$ cat config.mk
export PLATFORM = ihp-sg13g2
export DESIGN_NAME = addsub_serial_ctrl
export DESIGN_NICKNAME = d
export VERILOG_FILES = /design/src/rtl/addsub_serial_ctrl.sv
export SDC_FILE = /design/constraint.sdc
export NUM_CORES = 1
export LEC_CHECK = 0
export BUFFER_PORTS_ARGS = -buffer_cell sg13g2_buf_2
export CAP_MARGIN = 0
export CELL_PAD_IN_SITES_DETAIL_PLACEMENT = 1
export CELL_PAD_IN_SITES_GLOBAL_PLACEMENT = 2
export CORE_UTILIZATION = 37
export DETAILED_ROUTE_END_ITERATION = 12
export PLACE_DENSITY = 0.79
export SETUP_SLACK_MARGIN = 0.2
export SLEW_MARGIN = 20
export SYNTH_ARGS = -nofsm -noshare
export SYNTH_HDL_FRONTEND = slang
export SYNTH_SLANG_ARGS = --single-unit
$ cat constraint.sdc
create_clock -name clk -period 1.1 [get_ports clk]
set_input_delay 0.165 -clock clk [delete_from_list [all_inputs] [get_ports clk]]
set_output_delay 0.165 -clock clk [all_outputs]
set_load 0.005 [all_outputs]
$ cat src/rtl/addsub_serial_ctrl.sv
// Byte-serial add/subtract sequencer driving an external 8-bit adder, LSB first.
// Optional macro SAT_RESULT_EN saturates the result on signed overflow.
module addsub_serial_ctrl #(
  parameter int unsigned NBYTES = 4
) (
  input  logic                  clk,
  input  logic                  reset_n,
  input  logic                  req_valid,
  output logic                  req_ready,
  input  logic [8*NBYTES-1:0]   req_a,
  input  logic [8*NBYTES-1:0]   req_b,
  input  logic                  req_sub,
  output logic                  rsp_valid,
  input  logic                  rsp_ready,
  output logic [8*NBYTES-1:0]   rsp_sum,
  output logic                  rsp_c_out,
  output logic                  rsp_over_flow,
  output logic [7:0]            fa_a,
  output logic [7:0]            fa_b,
  output logic                  fa_c_in,
  output logic                  fa_sel,
  input  logic [7:0]            fa_sum,
  input  logic                  fa_c_out,
  input  logic                  fa_over_flow
);

  localparam int unsigned W    = 8 * NBYTES;
  localparam int unsigned IdxW = (NBYTES > 1) ? $clog2(NBYTES) : 1;
  localparam logic [IdxW-1:0] LastIdx = IdxW'(NBYTES - 1);

  typedef enum logic [1:0] {StIdle, StRun, StDone} state_e;

  state_e          state_q, state_d;
  logic [W-1:0]    a_q, a_d, b_q, b_d, result_q, result_d, merged;
  logic            sub_q, sub_d, carry_q, carry_d;
  logic            c_out_q, c_out_d, ovf_q, ovf_d;
  logic [IdxW-1:0] idx_q, idx_d;
  logic            accept, last_byte;

  assign accept    = (state_q == StIdle) && req_valid;
  assign last_byte = (idx_q == LastIdx);

  // State register
  always_ff @(posedge clk or negedge reset_n) begin
    if (!reset_n) begin
      state_q <= StIdle;
    end else begin
      state_q <= state_d;
    end
  end

  // Next-state logic
  always_comb begin
    state_d = state_q;
    unique case (state_q)
      StIdle:  if (req_valid) state_d = StRun;
      StRun:   if (last_byte) state_d = StDone;
      StDone:  if (rsp_ready) state_d = StIdle;
      default: state_d = StIdle;
    endcase
  end

  // Datapath next-state
  always_comb begin
    a_d      = a_q;
    b_d      = b_q;
    sub_d    = sub_q;
    carry_d  = carry_q;
    idx_d    = idx_q;
    result_d = result_q;
    c_out_d  = c_out_q;
    ovf_d    = ovf_q;
    merged   = result_q;
    merged[8*idx_q +: 8] = fa_sum;
    if (accept) begin
      a_d     = req_a;
      b_d     = req_b;
      sub_d   = req_sub;
      carry_d = req_sub;
      idx_d   = '0;
    end else if (state_q == StRun) begin
      carry_d  = fa_c_out;
      idx_d    = idx_q + 1'b1;
      result_d = merged;
      if (last_byte) begin
        c_out_d = fa_c_out;
        ovf_d   = fa_over_flow;
`ifdef SAT_RESULT_EN
        // Clamp toward the sign of A; flags still report the raw outcome
        if (fa_over_flow) begin
          result_d = a_q[W-1] ? {1'b1, {(W-1){1'b0}}} : {1'b0, {(W-1){1'b1}}};
        end
`endif
      end
    end
  end

  always_ff @(posedge clk or negedge reset_n) begin
    if (!reset_n) begin
      a_q      <= '0;
      b_q      <= '0;
      sub_q    <= 1'b0;
      carry_q  <= 1'b0;
      idx_q    <= '0;
      result_q <= '0;
      c_out_q  <= 1'b0;
      ovf_q    <= 1'b0;
    end else begin
      a_q      <= a_d;
      b_q      <= b_d;
      sub_q    <= sub_d;
      carry_q  <= carry_d;
      idx_q    <= idx_d;
      result_q <= result_d;
      c_out_q  <= c_out_d;
      ovf_q    <= ovf_d;
    end
  end

  // Outputs: adder operands come only from registers so they hold for the whole cycle
  always_comb begin
    req_ready     = (state_q == StIdle);
    rsp_valid     = (state_q == StDone);
    rsp_sum       = result_q;
    rsp_c_out     = c_out_q;
    rsp_over_flow = ovf_q;
    fa_a          = 8'h00;
    fa_b          = 8'h00;
    fa_c_in       = 1'b0;
    fa_sel        = 1'b0;
    if (state_q == StRun) begin
      fa_a    = a_q[8*idx_q +: 8];
      fa_b    = b_q[8*idx_q +: 8];
      fa_c_in = carry_q;
      fa_sel  = sub_q;
    end
  end

endmodule

### Word-level counts from Yosys, hierarchy flattened

Index checks and enable logic that the tools add are counted.
Widths: inputs -> output; s select.

* register bits: 104
* bits of input ports: 79
* word-level logic and storage cells: 41

* add/sub/neg operators: 2
* equality and inequality tests: 6
* shifts and indexed selects: 4
* multiplexer cells: 13
* bitwise operators: 1
* reductions and logical operators: 6

Operator list (count)
* $shiftx 32x6->8: 2
* $neg 5->34: 1
* $shift 8x34->32 const A: 1
* $shiftx 8x34->32: 1
* $bwmux 32: 1
* $mux 8: 2
* $mux 2: 5
* $pmux 2 s3: 1
* $reduce_and 3->1: 2
* $eq 2x2->1 const B: 2
* $mux 1: 4
* $ne 2x2->1 const B: 2
* $add 2x1->2 const B: 1
* $eq 2x1->1 const B: 1
* $logic_not 2->1: 1
* $ne 2x1->1 const B: 1
* $reduce_and 2->1: 1
* $reduce_bool 2->1: 1
* $logic_and 1x1->1: 1
* $not 1->1: 1

### Logic depth before layout (Yosys ltp)

Gate-level depths: netlist of run 1.

* depth in word-level cells: 4
* gate-level depth with buffers: 5
* gate-level depth less buffers: 3

### Least setup slack after synthesis of run 1

OpenSTA, ideal clock, no wires.

* path type: reg2reg
* start point: reg state_q[0]
* end point: reg c_out_q (netlist: rsp_c_out)
* library setup time: 122 ps
* data arrival time: 845 ps
* slack: 133 ps
* stages on the path, launching flop included: 5
* buffers on the path: 1
* period minus slack after synthesis: 967 ps
* cell sequence: dfrbpq_1 nor2b_2 and3_2 buf_8 mux2_1

* word-level cells in the longest chain between the ends: 4
* elaborated cells on any way between the ends: 5
* those cells by class: eq/ne (1); bitwise (1); reduce/logical (3)

RTL lines
* start: declaration: line 33 `state_e state_q, state_d;`
* start signal: assignment: line 46 `state_q <= StIdle;`
* start signal: assignment: line 48 `state_q <= state_d;`
* $logic_not 2->1: line 40 `assign accept = (state_q == StIdle) && req_valid;`
* $logic_and 1x1->1: line 40
* $not 1->1 (no source line)
* $reduce_and 3->1 (no source line) *
* end signal: assignment: line 115 `c_out_q <= c_out_d;`
* end: declaration: line 36 `logic c_out_q, c_out_d, ovf_q, ovf_d;`

Every way passes the cells marked *; elsewhere a longest branch is shown, timed or not.
A chain may end at the register's enable or synchronous reset.

### Final worst setup path of run 1

* start point: reg state_q[0]
* end point: out fa_c_in

* word-level cells in the longest chain between the ends: 2

RTL lines
* $eq 2x1->1: line 131 `if (state_q == StRun) begin`
* $mux 1: line 131
* end: declaration: line 20 `output logic fa_c_in,`

No other way between the ends.

==> results of run 1 <==
## cells by family after synthesis
kind of cell,Yosys count,share of synthesized area
multiplexers,115,0.253
flip-flops,104,0.617
AND/OR/NAND/NOR,57,0.0641
AO/OA/AOI/OAI,35,0.0387
buffers and inverters,18,0.0275
## sequential cells by signal (all words and copies together), names as in the netlist
signal         count
a_q               32
b_q               32
carry_q            1
idx_q              2
rsp_c_out          1
rsp_over_flow      1
rsp_sum           32
state_q            2
sub_q              1
## cells in the final DEF, fill, tap and decap left out
cell	netlist	routed
nor3_1	1	1
buf_16	0	19
nand2_1	4	3
buf_4	10	6
nor2_1	2	2
o21ai_1	18	18
nand2b_1	19	19
nor2b_2	1	3
nor2b_1	18	16
nand3b_1	2	2
and3_2	1	1
a21oi_2	0	1
buf_8	1	36
dfrbpq_1	104	100
nor2_2	1	1
nand3_1	3	3
inv_1	0	8
buf_2	4	149
mux2_2	1	1
a22oi_1	1	1
nand2_2	2	3
and3_1	1	1
dfrbpq_2	0	4
mux2_1	114	114
and2_1	2	2
buf_1	3	49
a21oi_1	16	15
## area by class of cell
cell class / count / area share
repair buffers: 235 / 0.233
clock buffers: 24 / 0.0689
flip-flops and latches: 104 / 0.440
clock inverters: 8 / 0.00375
multi-input cells: 207 / 0.255
## repair_timing
| action | 4_1_cts | 5_1_grt |
|---|---|---|
| setup buffers | 27 | 13 |
| cloned | 0 | 0 |
| hold endpoints to repair | 0 | 0 |
| resized for setup | 70 | 15 |
| setup endpoints to repair | 106 | 123 |
| pin swaps | 13 | 12 |
## per-layer routing
metal | up-vias | part of all wire
Metal1 | 1741 | -
Metal2 | 1454 | 0.53
Metal3 | 27 | 0.47
Metal4 | 0 | 0.0068
Metal5 | - | 0
## power groups by stage
| stage | clock network (uW) | logic (uW) | registers [uW] |
|---|---|---|---|
| after floorplan | 0 | 3120 | 8270 |
| after global placement | 0 | 4870 | 8470 |
| after detailed placement | 0 | 5020 | 8510 |
| after CTS | 3470 | 6090 | 8460 |
| after global routing | 3630 | 6900 | 8600 |
| final | 3410 | 6380 | 8440 |
## worst register-to-register path: stages, from the launching register on
cell and delay, ns:
dfrbpq_2 0.20, nor2b_2 0.12, buf_1 0.09, buf_1 0.07, buf_2 0.07, buf_8 0.07
buf_1 0.07, and3_2 0.19, buf_8 0.11, mux2_2 0.17
## metrics by stage
step	utilization	power (uW)	setup WS [ns]
final	0.529	18200	-0.232
after global routing	0.529	19100	-0.327
after CTS	0.519	18000	-0.231
after detailed placement	0.449	13500	-0.0643
after global placement	0.449	13300	0.0499
after floorplan	-	11400	0.171
## cells in the mapped netlist
cell type and count:
a21oi_1 16, a22oi_1 1, and2_1 2, and3_1 1
and3_2 1, buf_1 3, buf_2 4, buf_4 10
buf_8 1, dfrbpq_1 104, mux2_1 114, mux2_2 1
nand2_1 4, nand2_2 2, nand2b_1 19, nand3_1 3
nand3b_1 2, nor2_1 2, nor2_2 1, nor2b_1 18
nor2b_2 1, nor3_1 1, o21ai_1 18
## final timing paths
check                                 to  cells past startpoint    startpoint  slack [ns]
min                        rsp_over_flow                      2  fa_over_flow        0.06
max                              fa_c_in                      8    state_q[0]       -0.23
min in group asynchronous        a_q[28]                      1       reset_n        0.14
max in group asynchronous    rsp_sum[20]                      3       reset_n        0.57
min reg2reg                  rsp_sum[10]                      1   rsp_sum[10]        0.31
max reg2reg                  rsp_sum[24]                      9    state_q[0]       -0.19
==> summary.md, run 1 <==
| Metric | Value |
|---|---|
| Failing checks | `fanout limit, setup timing` |
| Placed cells | `506` |
| Number of CTS-inserted buffers | `17` |
| Layout fillers | `1324` |
| IO Port Bufs | `132` |
| Slowest CP cell | `dfrbpq_2` |
| Core area | `approximately 22000 um^2` |
| H-tree depth | `4` |
| Comb pwr share | `0.350` |
| DR vias | `3222` |
| Post-Place Cell Area | `9850 um^2` |
| Footprint of the multi-input gates | `between 2000 and 3000 um^2` |
| Pins over their fanout limit | `1` |
| Post-Syn Area per Cell | `25.1 um^2` |
| Synth top area share | `0.617` |
| Clock sink total | `104` |
| CP arrival | `1.17 ns` |
| Nets | `between 600 and 700` |
| PnR worst setup slack | `-0.232 ns` |
| Sequential share of power | `0.463` |
| NetSw | `4040 uW` |
| Switching fraction of total power | `0.222` |
| Critical-path cell list | `nor2b_2, buf_1, buf_1, buf_2, buf_8, buf_8, and2_1, buf_2` |
| P&R area growth vs syn | `40.5%` |
| Setup tns final | `-8.94 ns` |
| Synthesized cell area | `between 8000 and 9000 um^2` |
| DR WL Metal4 | `126 um` |
| FF+latch count, synth | `104` |
| Yosys top cell by area | `dfrbpq_1` |
| Gate Count Post-Synth | `between 300 and 400` |
| GRT Util Overall | `0.0735` |
| Root buffer cell | `buf_8` |
| Vias in the first global route | `3662` |
| Status | `finished, violations left` |
| Top achievable clock speed | `751 MHz` |
| Tapcells | `0` |
| Worst Path Required | `0.94 ns` |
| Layout cell share with drive strength beyond 1 | `0.388` |
| Grt peak-use layer | `Metal2` |
| CTS clk-pin slew, worst paths | `0.03 ns` |
| Via-to-Cell Ratio | `between 5 and 6` |
| Distinct cells, synth | `23` |
| RD Place Congestion | `0.540` |
| # DRC | `0` |
| First-pass iteration count of the detailed router | `4` |
| Detail Route Antenna Nets | `0` |
| Initial antenna violation count | `0` |
| Inserted Diodes | `0` |
| Worst clock skew | `around 0.0054 ns` |
| Chip Height | `184 um` |
| Yosys warnings | `1` |
| Metal2 WL | `9770 um` |
| Max_cap viols | `0` |
| Metal4 Track Usage GR | `0` |
| Crit path launch type | `register` |
| Unrepaired setup endpoints after global routing | `true` |
| Final instance area | `11600 um^2` |
| Grt Metal3 use | `0.123` |
| CTS tree | `done` |
| Slew @ Worst Pin | `0.230 ns` |
| First-pass GRT wire length | `27500 um` |
| Num ports | `133` |
| Peak supply drop | `0.0250 V` |
| Clock tree buffer depth | `2` |
| Initial Utilization | `0.377` |
| Hold WS | `0.0606 ns` |
| Clk pwr share | `0.187` |
| Routed WL | `18500 um` |
| CP Max Fanout | `4` |
| Hpwl dp | `14100 um` |
| Storage cell area | `5100 um^2` |
| Drt first-iter violations | `142` |
| Skew-Pair Late Insertion Delay | `0.30 ns` |
| Slew Limit Fails | `0` |
| GR Layer Usage Metal2 | `0.176` |
| Post-CTS Hold Fix Bufs | `0` |
| Leak pwr | `approximately 0.71 uW` |
| CP Capture Type | `primary output` |
| Slowest Stage Delay on Critical Path | `0.20 ns` |
| Num rows | `39` |
| Hold Fails Final Rpt | `0` |
| Max_slew headroom | `0.908` |
| DR WL Metal3 | `slightly below 9000 um` |
| Pin count of the biggest net entering global routing | `17` |
| Finish-stage setup viols | `54` |
| Total gr overflow | `0` |
| Non-filler instance count after layout | `578` |
| Die width | `184 um` |
| Die footprint | `34000 um^2` |
| Min-Delay Path Class | `in -> reg` |
| Crit-path leading delay family | `buffers and inverters` |
| Power Dens Cells | `1570 nW/um^2` |
| Post-synthesis sequential area ratio | `0.617` |
| Post-Syn Nets | `408` |
| Minimum clock period | `1.33 ns` |
| WL per Instance | `32.1 um` |
| Crit path buffers/inverters | `6` |
| CP Class | `reg -> out` |
| Internal | `14200 uW` |
| Post-route clock period utilization | `1.21` |
| Dominant cells by area after synthesis | `dfrbpq_1, mux2_1, nand2b_1` |
Power figures use the tool's default switching activity.
==> run 2, diff against run 1 <==
--- a/config.mk
+++ b/config.mk
@@ -7,11 +7,9 @@
 export LEC_CHECK = 0
 export BUFFER_PORTS_ARGS = -buffer_cell sg13g2_buf_2
 export CAP_MARGIN = 0
-export CELL_PAD_IN_SITES_DETAIL_PLACEMENT = 1
-export CELL_PAD_IN_SITES_GLOBAL_PLACEMENT = 2
-export CORE_UTILIZATION = 37
+export CORE_UTILIZATION = 50
 export DETAILED_ROUTE_END_ITERATION = 12
-export PLACE_DENSITY = 0.79
+export PLACE_DENSITY = 0.77
 export SETUP_SLACK_MARGIN = 0.2
 export SLEW_MARGIN = 20
 export SYNTH_ARGS = -nofsm -noshare
==> constraint.sdc (replaced) <==
create_clock -name clk -period 1.5 [get_ports clk]
set_input_delay 0.225 -clock clk [delete_from_list [all_inputs] [get_ports clk]]
set_output_delay 0.225 -clock clk [all_outputs]
set_load 0.005 [all_outputs]
==> run 2 against run 1 <==
The run ends with fanout limit unresolved. Clock power decreased by 56%. Worst setup slack improved by 0.33 ns. Critical path depth decreased by 1. First-iteration DRC count increased by 23%. Sequential power decreased by 27%. Critical path type unchanged. Largest power group unchanged. Highest routed layer unchanged.
==> summary.md, run 2 (synthesis results as in run 1) <==
| Metric | Value |
|---|---|
| RD Place Congestion | `0.535` |
| Max_cap viols | `0` |
| Crit path launch type | `register` |
| Top achievable clock speed | `a little over 700 MHz` |
| Num rows | `33` |
| Setup tns final | `0 ns` |
| Clock tree buffer depth | `2` |
| CP Class | `reg -> out` |
| First-pass iteration count of the detailed router | `4` |
| Skew-Pair Late Insertion Delay | `0.34 ns` |
| Leak pwr | `0.433 uW` |
| WL per Instance | `30.0 um` |
| Power Dens Cells | `1110 nW/um^2` |
| Unrepaired setup endpoints after global routing | `true` |
| Chip Height | `164 um` |
| Max_slew headroom | `0.896` |
| First-pass GRT wire length | `24600 um` |
| Placed cells | `roughly 490` |
| Initial antenna violation count | `0` |
| Layout fillers | `just over 700` |
| Hold_sp | `req_b[12]` |
| CP Capture Type | `primary output` |
| Storage cell area | `5100 um^2` |
| Crit-path leading delay family | `buffers and inverters` |
| Pin count of the biggest net entering global routing | `17` |
| Tapcells | `0` |
| Die width | `between 150 and 200 um` |
| Post-CTS Hold Fix Bufs | `0` |
| Failing checks | `fanout limit` |
| Commonest non-fill, non-tap cells in the layout | `buf_2, mux2_1, dfrbpq_1, buf_1, buf_8` |
| Crit path buffers/inverters | `4` |
| Min-Delay Path Class | `in -> reg` |
| Num ports | `133` |
| Reg2reg path depth | `9` |
| Non-filler instance count after layout | `537` |
| Pins over their fanout limit | `1` |
| Finish-stage setup viols | `0` |
| H-tree depth | `4` |
| CP arrival | `1.18 ns` |
| Layout cell share with drive strength beyond 1 | `0.359` |
| Die footprint | `~27000 um^2` |
| Peak supply drop | `0.00999 V` |
| Total gr overflow | `0` |
| Root buffer cell | `buf_4` |
| Routed WL | `about 16000 um` |
| CTS clk-pin slew, worst paths | `0.04 ns` |
| Post-route clock period utilization | `0.935` |
| Detail Route Antenna Nets | `0` |
| P&R area growth vs syn | `26.8%` |
| Slowest CP cell | `dfrbpq_2` |
| Critical-path cell list | `nor2b_2, nand2b_1, buf_8, buf_8, buf_8, o21ai_1, buf_2` |
| Crit Reg-Reg Endpoint | `rsp_sum[24]` |
| Crit path top cell by count | `buf_8` |
| CTS tree | `done` |
| GRT Util Overall | `0.0836` |
| Inserted Diodes | `0` |
| Number of CTS-inserted buffers | `17` |
| Slew @ Worst Pin | `0.260 ns` |
| Slew Limit Fails | `0` |
| FF-to-FF setup slack | `0.27 ns` |
| Core area | `16000 um^2` |
| Initial Utilization | `0.517` |
| Worst Hold End | `b_q[12]` |
| Hold Fails Final Rpt | `0` |
| Minimum clock period | `1.40 ns` |
| Clock sink total | `about 100` |
| DR vias | `roughly 3100` |
| IO Port Bufs | `132` |
| Nets | `610` |
| Drt first-iter violations | `175` |
| Status | `finished, violations left` |
| # DRC | `0` |
| Via-to-Cell Ratio | `5.85` |
| Hpwl dp | `12500 um` |
| Slowest Stage Delay on Critical Path | `0.19 ns` |
| Hold path depth | `2` |
| Footprint of the multi-input gates | `approximately 2900 um^2` |
| Worst clock skew | `about 0.0035 ns` |
| Worst Path Required | `1.27 ns` |
| Commonest non-fill, non-tap cell in the layout | `buf_2` |
| Launch point of the worst reg-to-reg path | `state_q[0]` |
| CP Max Fanout | `5` |
| Vias in the first global route | `3486` |
==> run 2: power by group <==
group,switching (uW),internal [uW],total [uW]
registers,492,5690,6180
logic,1440,2510,3950
clock network,664,821,1490
==> run 2: layout make-up <==
| cell class | count | share of cell area |
|---|---|---|
| clock buffer | 17 | 0.0374 |
| timing repair buffer | 201 | 0.190 |
| clock inverter | 8 | 0.00416 |
| multi-input combinational | 207 | 0.281 |
| sequential | 104 | 0.487 |
==> run 2: repair_timing <==
item	in CTS	in global routing
gates resized for setup	28	12
pin swaps	9	9
cloned	0	0
endpoints found under the setup margin	16	65
setup buffers	15	5
==> run 2: worst max path at each step <==
stage               start       to  slack [ns]  depth (start not counted)
2_1_floorplan  state_q[0]  fa_a[5]        0.49                          5
3_3_place_gp   state_q[0]  fa_a[7]        0.22                          5
3_5_place_dp   state_q[0]  fa_b[1]        0.15                          5
4_1_cts        state_q[0]  fa_b[3]        0.11                          7
5_1_grt        state_q[0]  fa_b[3]        0.02                          7
6_report       state_q[0]  fa_b[3]         0.1                          7
==> run 2: per-stage QoR <==
step / total power [uW] / utilization / setup slack, ns / hold WS [ns] / instance area (um^2)
detailed placement: 9680 / 0.604 / 0.154 / 0.309 / 9650
global route: 12200 / 0.655 / 0.0205 / 0.0426 / 10500
CTS: 11500 / 0.648 / 0.110 / 0.0589 / 10400
floorplan: 8350 / - / 0.491 / 0.297 / 8260
global placement: 9590 / 0.604 / 0.217 / 0.307 / 9650
finish: 11600 / 0.655 / 0.0978 / 0.0787 / 10500
==> run 2: routing by layer <==
metal	routed length (um)	track usage	vias up
Metal2	8430	0.208	1421
Metal1	-	-	1656
Metal5	0	0	-
Metal3	7260	0.134	63
Metal4	422	0.000171	0
==> run 3, diff against run 2 <==
--- a/config.mk
+++ b/config.mk
@@ -7,9 +7,9 @@
 export LEC_CHECK = 0
 export BUFFER_PORTS_ARGS = -buffer_cell sg13g2_buf_2
 export CAP_MARGIN = 0
-export CORE_UTILIZATION = 50
+export CORE_UTILIZATION = 53
 export DETAILED_ROUTE_END_ITERATION = 12
-export PLACE_DENSITY = 0.77
+export PLACE_DENSITY = 0.81
 export SETUP_SLACK_MARGIN = 0.2
 export SLEW_MARGIN = 20
 export SYNTH_ARGS = -nofsm -noshare
==> run 3 against run 2 <==
The run still ends with fanout limit unresolved. Largest cell class unchanged. Sequential power about the same. Non-clock buffer count decreased by 1. Maximum frequency increased by 2.3%. Critical endpoint is now fa_b[0].
==> summary.md, run 3 (synthesis results as in run 1) <==
| Metric | Value |
|---|---|
| P&R area growth vs syn | `26.2%` |
| CP Max Fanout | `6` |
| Inserted Diodes | `0` |
| Number of CTS-inserted buffers | `17` |
| Pin count of the biggest net entering global routing | `17` |
| Num ports | `133` |
| Final instance area | `10400 um^2` |
| Setup tns final | `0 ns` |
| Status | `finished, violations left` |
| Tapcells | `0` |
| Drt first-iter violations | `152` |
| Peak supply drop | `0.0139 V` |
| DR WL Metal4 | `134 um` |
| Hpwl dp | `12900 um` |
| DR vias | `3133` |
| IO Port Bufs | `132` |
| Pins over their fanout limit | `1` |
| Crit path top cell by count | `buf_2` |
| Worst clock skew | `between 0.004 and 0.005 ns` |
| CTS tree | `done` |
| Crit-path leading delay family | `buffers and inverters` |
| Initial antenna violation count | `0` |
| Critical-path cell list | `nor2b_2, nand2b_1, buf_8, buf_2, o21ai_1, buf_2` |
| Core area | `15000 um^2` |
| Post-Place Cell Area | `9610 um^2` |
| Power Dens Cells | `1110 nW/um^2` |
| Skew-Pair Late Insertion Delay | `0.34 ns` |
| H-tree depth | `4` |
| Commonest non-fill, non-tap cell in the layout | `buf_2` |
| Hold Fails Final Rpt | `0` |
| Layout cell share with drive strength beyond 1 | `0.353` |
| Max_slew headroom | `0.909` |
| Num rows | `32` |
| Vias in the first global route | `between 3000 and 4000` |
| Slowest CP cell | `dfrbpq_2` |
| First-pass iteration count of the detailed router | `4` |
| Chip Height | `between 150 and 200 um` |
| Total power | `11600 uW` |
| Root buffer cell | `buf_4` |
| Total gr overflow | `0` |
| Die width | `160 um` |
| Crit path buffers/inverters | `3` |
| RD Place Congestion | `0.571` |
| Unrepaired setup endpoints after global routing | `true` |
| DR WL Metal3 | `7770 um` |
| Critical path depth in cells | `6` |
| Reg2reg path depth | `6` |
| Nets | `609` |
| Slew @ Worst Pin | `~0.23 ns` |
| Routed WL | `16600 um` |
| Worst Path Required | `between 1 and 1.5 ns` |
| Minimum clock period | `around 1.4 ns` |
| Top achievable clock speed | `729 MHz` |
| Slew Limit Fails | `0` |
| Initial Utilization | `0.549` |
| Failing checks | `fanout limit` |
| Die footprint | `25500 um^2` |
| Commonest non-fill, non-tap cells in the layout | `buf_2, mux2_1, dfrbpq_1, buf_1, buf_8` |
| Leak pwr | `0.380 uW` |
| Post-route clock period utilization | `0.914` |
| Crit path launch type | `register` |
| Clock sink total | `104` |
| Clock tree buffer depth | `2` |
| First-pass GRT wire length | `25500 um` |
| Detail Route Antenna Nets | `0` |
| Slowest Stage Delay on Critical Path | `0.20 ns` |
| CP arrival | `1.15 ns` |
| Finish-stage setup viols | `0` |
| Min-Delay Path Class | `in -> reg` |
| Max_cap viols | `0` |
| Finished Core Util | `0.693` |
| Metal2 WL | `around 8700 um` |
| CP Capture Type | `primary output` |
| CTS clk-pin slew, worst paths | `~0.04 ns` |
| GRT Util Overall | `0.0883` |
| Via-to-Cell Ratio | `between 5 and 6` |
| WL per Instance | `approximately 31 um` |
| CP Class | `reg -> out` |
| Hold path depth | `2` |
| # DRC | `0` |
==> run 3: cell count changes in the layout (fill, tap and decap cells not counted) <==
cell | before | now
buf_16 | 1 | 0
buf_2 | 146 | 144
buf_4 | 6 | 5
buf_1 | 37 | 40
==> run 3: through the flow <==
stage	setup WS, ns	instances	hold WS, ns
final	0.129	536	0.0758
after CTS	0.139	534	0.0676
after floorplan	0.491	329	0.297
after detailed placement	0.204	491	0.309
after global routing	0.0631	536	0.0505
after global placement	0.214	491	0.307
==> run 3: worst register-to-register path: stages (launching register included) <==
cell      delay (ns)
dfrbpq_2        0.24
buf_1           0.09
buf_2           0.09
buf_1           0.12
and3_2          0.19
buf_2           0.17
mux2_2          0.21
==> run 3: area by class of cell <==
class | instances | area, um^2
clock inverters | 8 | 43.5
clock buffers | 17 | 392
multi-input cells | 207 | 2940
repair buffers | 200 | 1940
fillers | 643 | 4620
flip-flops and latches | 104 | 5100
==> run 3: final timing paths <==
path | from | endpoint | slack [ns]
setup / recovery | state_q[0] | fa_b[0] | 0.13
hold / removal | req_a[12] | a_q[12] | 0.08
setup reg to reg | idx_q[1] | rsp_sum[24] | 0.29
hold reg to reg | a_q[25] | a_q[25] | 0.32
max in group asynchronous | reset_n | b_q[2] | 0.89
min in group asynchronous | reset_n | a_q[19] | 0.28
==> run 3: power by group <==
part           switching [uW]  internal [uW]  total [uW]
clock                     663            821        1480
sequential                524           5690        6210
combinational            1450           2460        3910
total                    2640           8970       11600
==> run 3: routing by layer <==
layer   global-route usage  vias to the layer above  part of all wire
Metal1                   -                     1655                 -
Metal2               0.216                     1446              0.52
Metal3               0.145                       32              0.47
Metal4                   0                        0            0.0081
Metal5                   0                        -                 0
==> run 3: timing repair <==
| item | 4_1_cts | 5_1_grt |
|---|---|---|
| gates resized for setup | 26 | 11 |
| cloned | 0 | 0 |
| setup buffers | 18 | 2 |
| endpoints found under the setup margin | 18 | 49 |
| pin swaps | 11 | 4 |
| hold buffers | 0 | 0 |
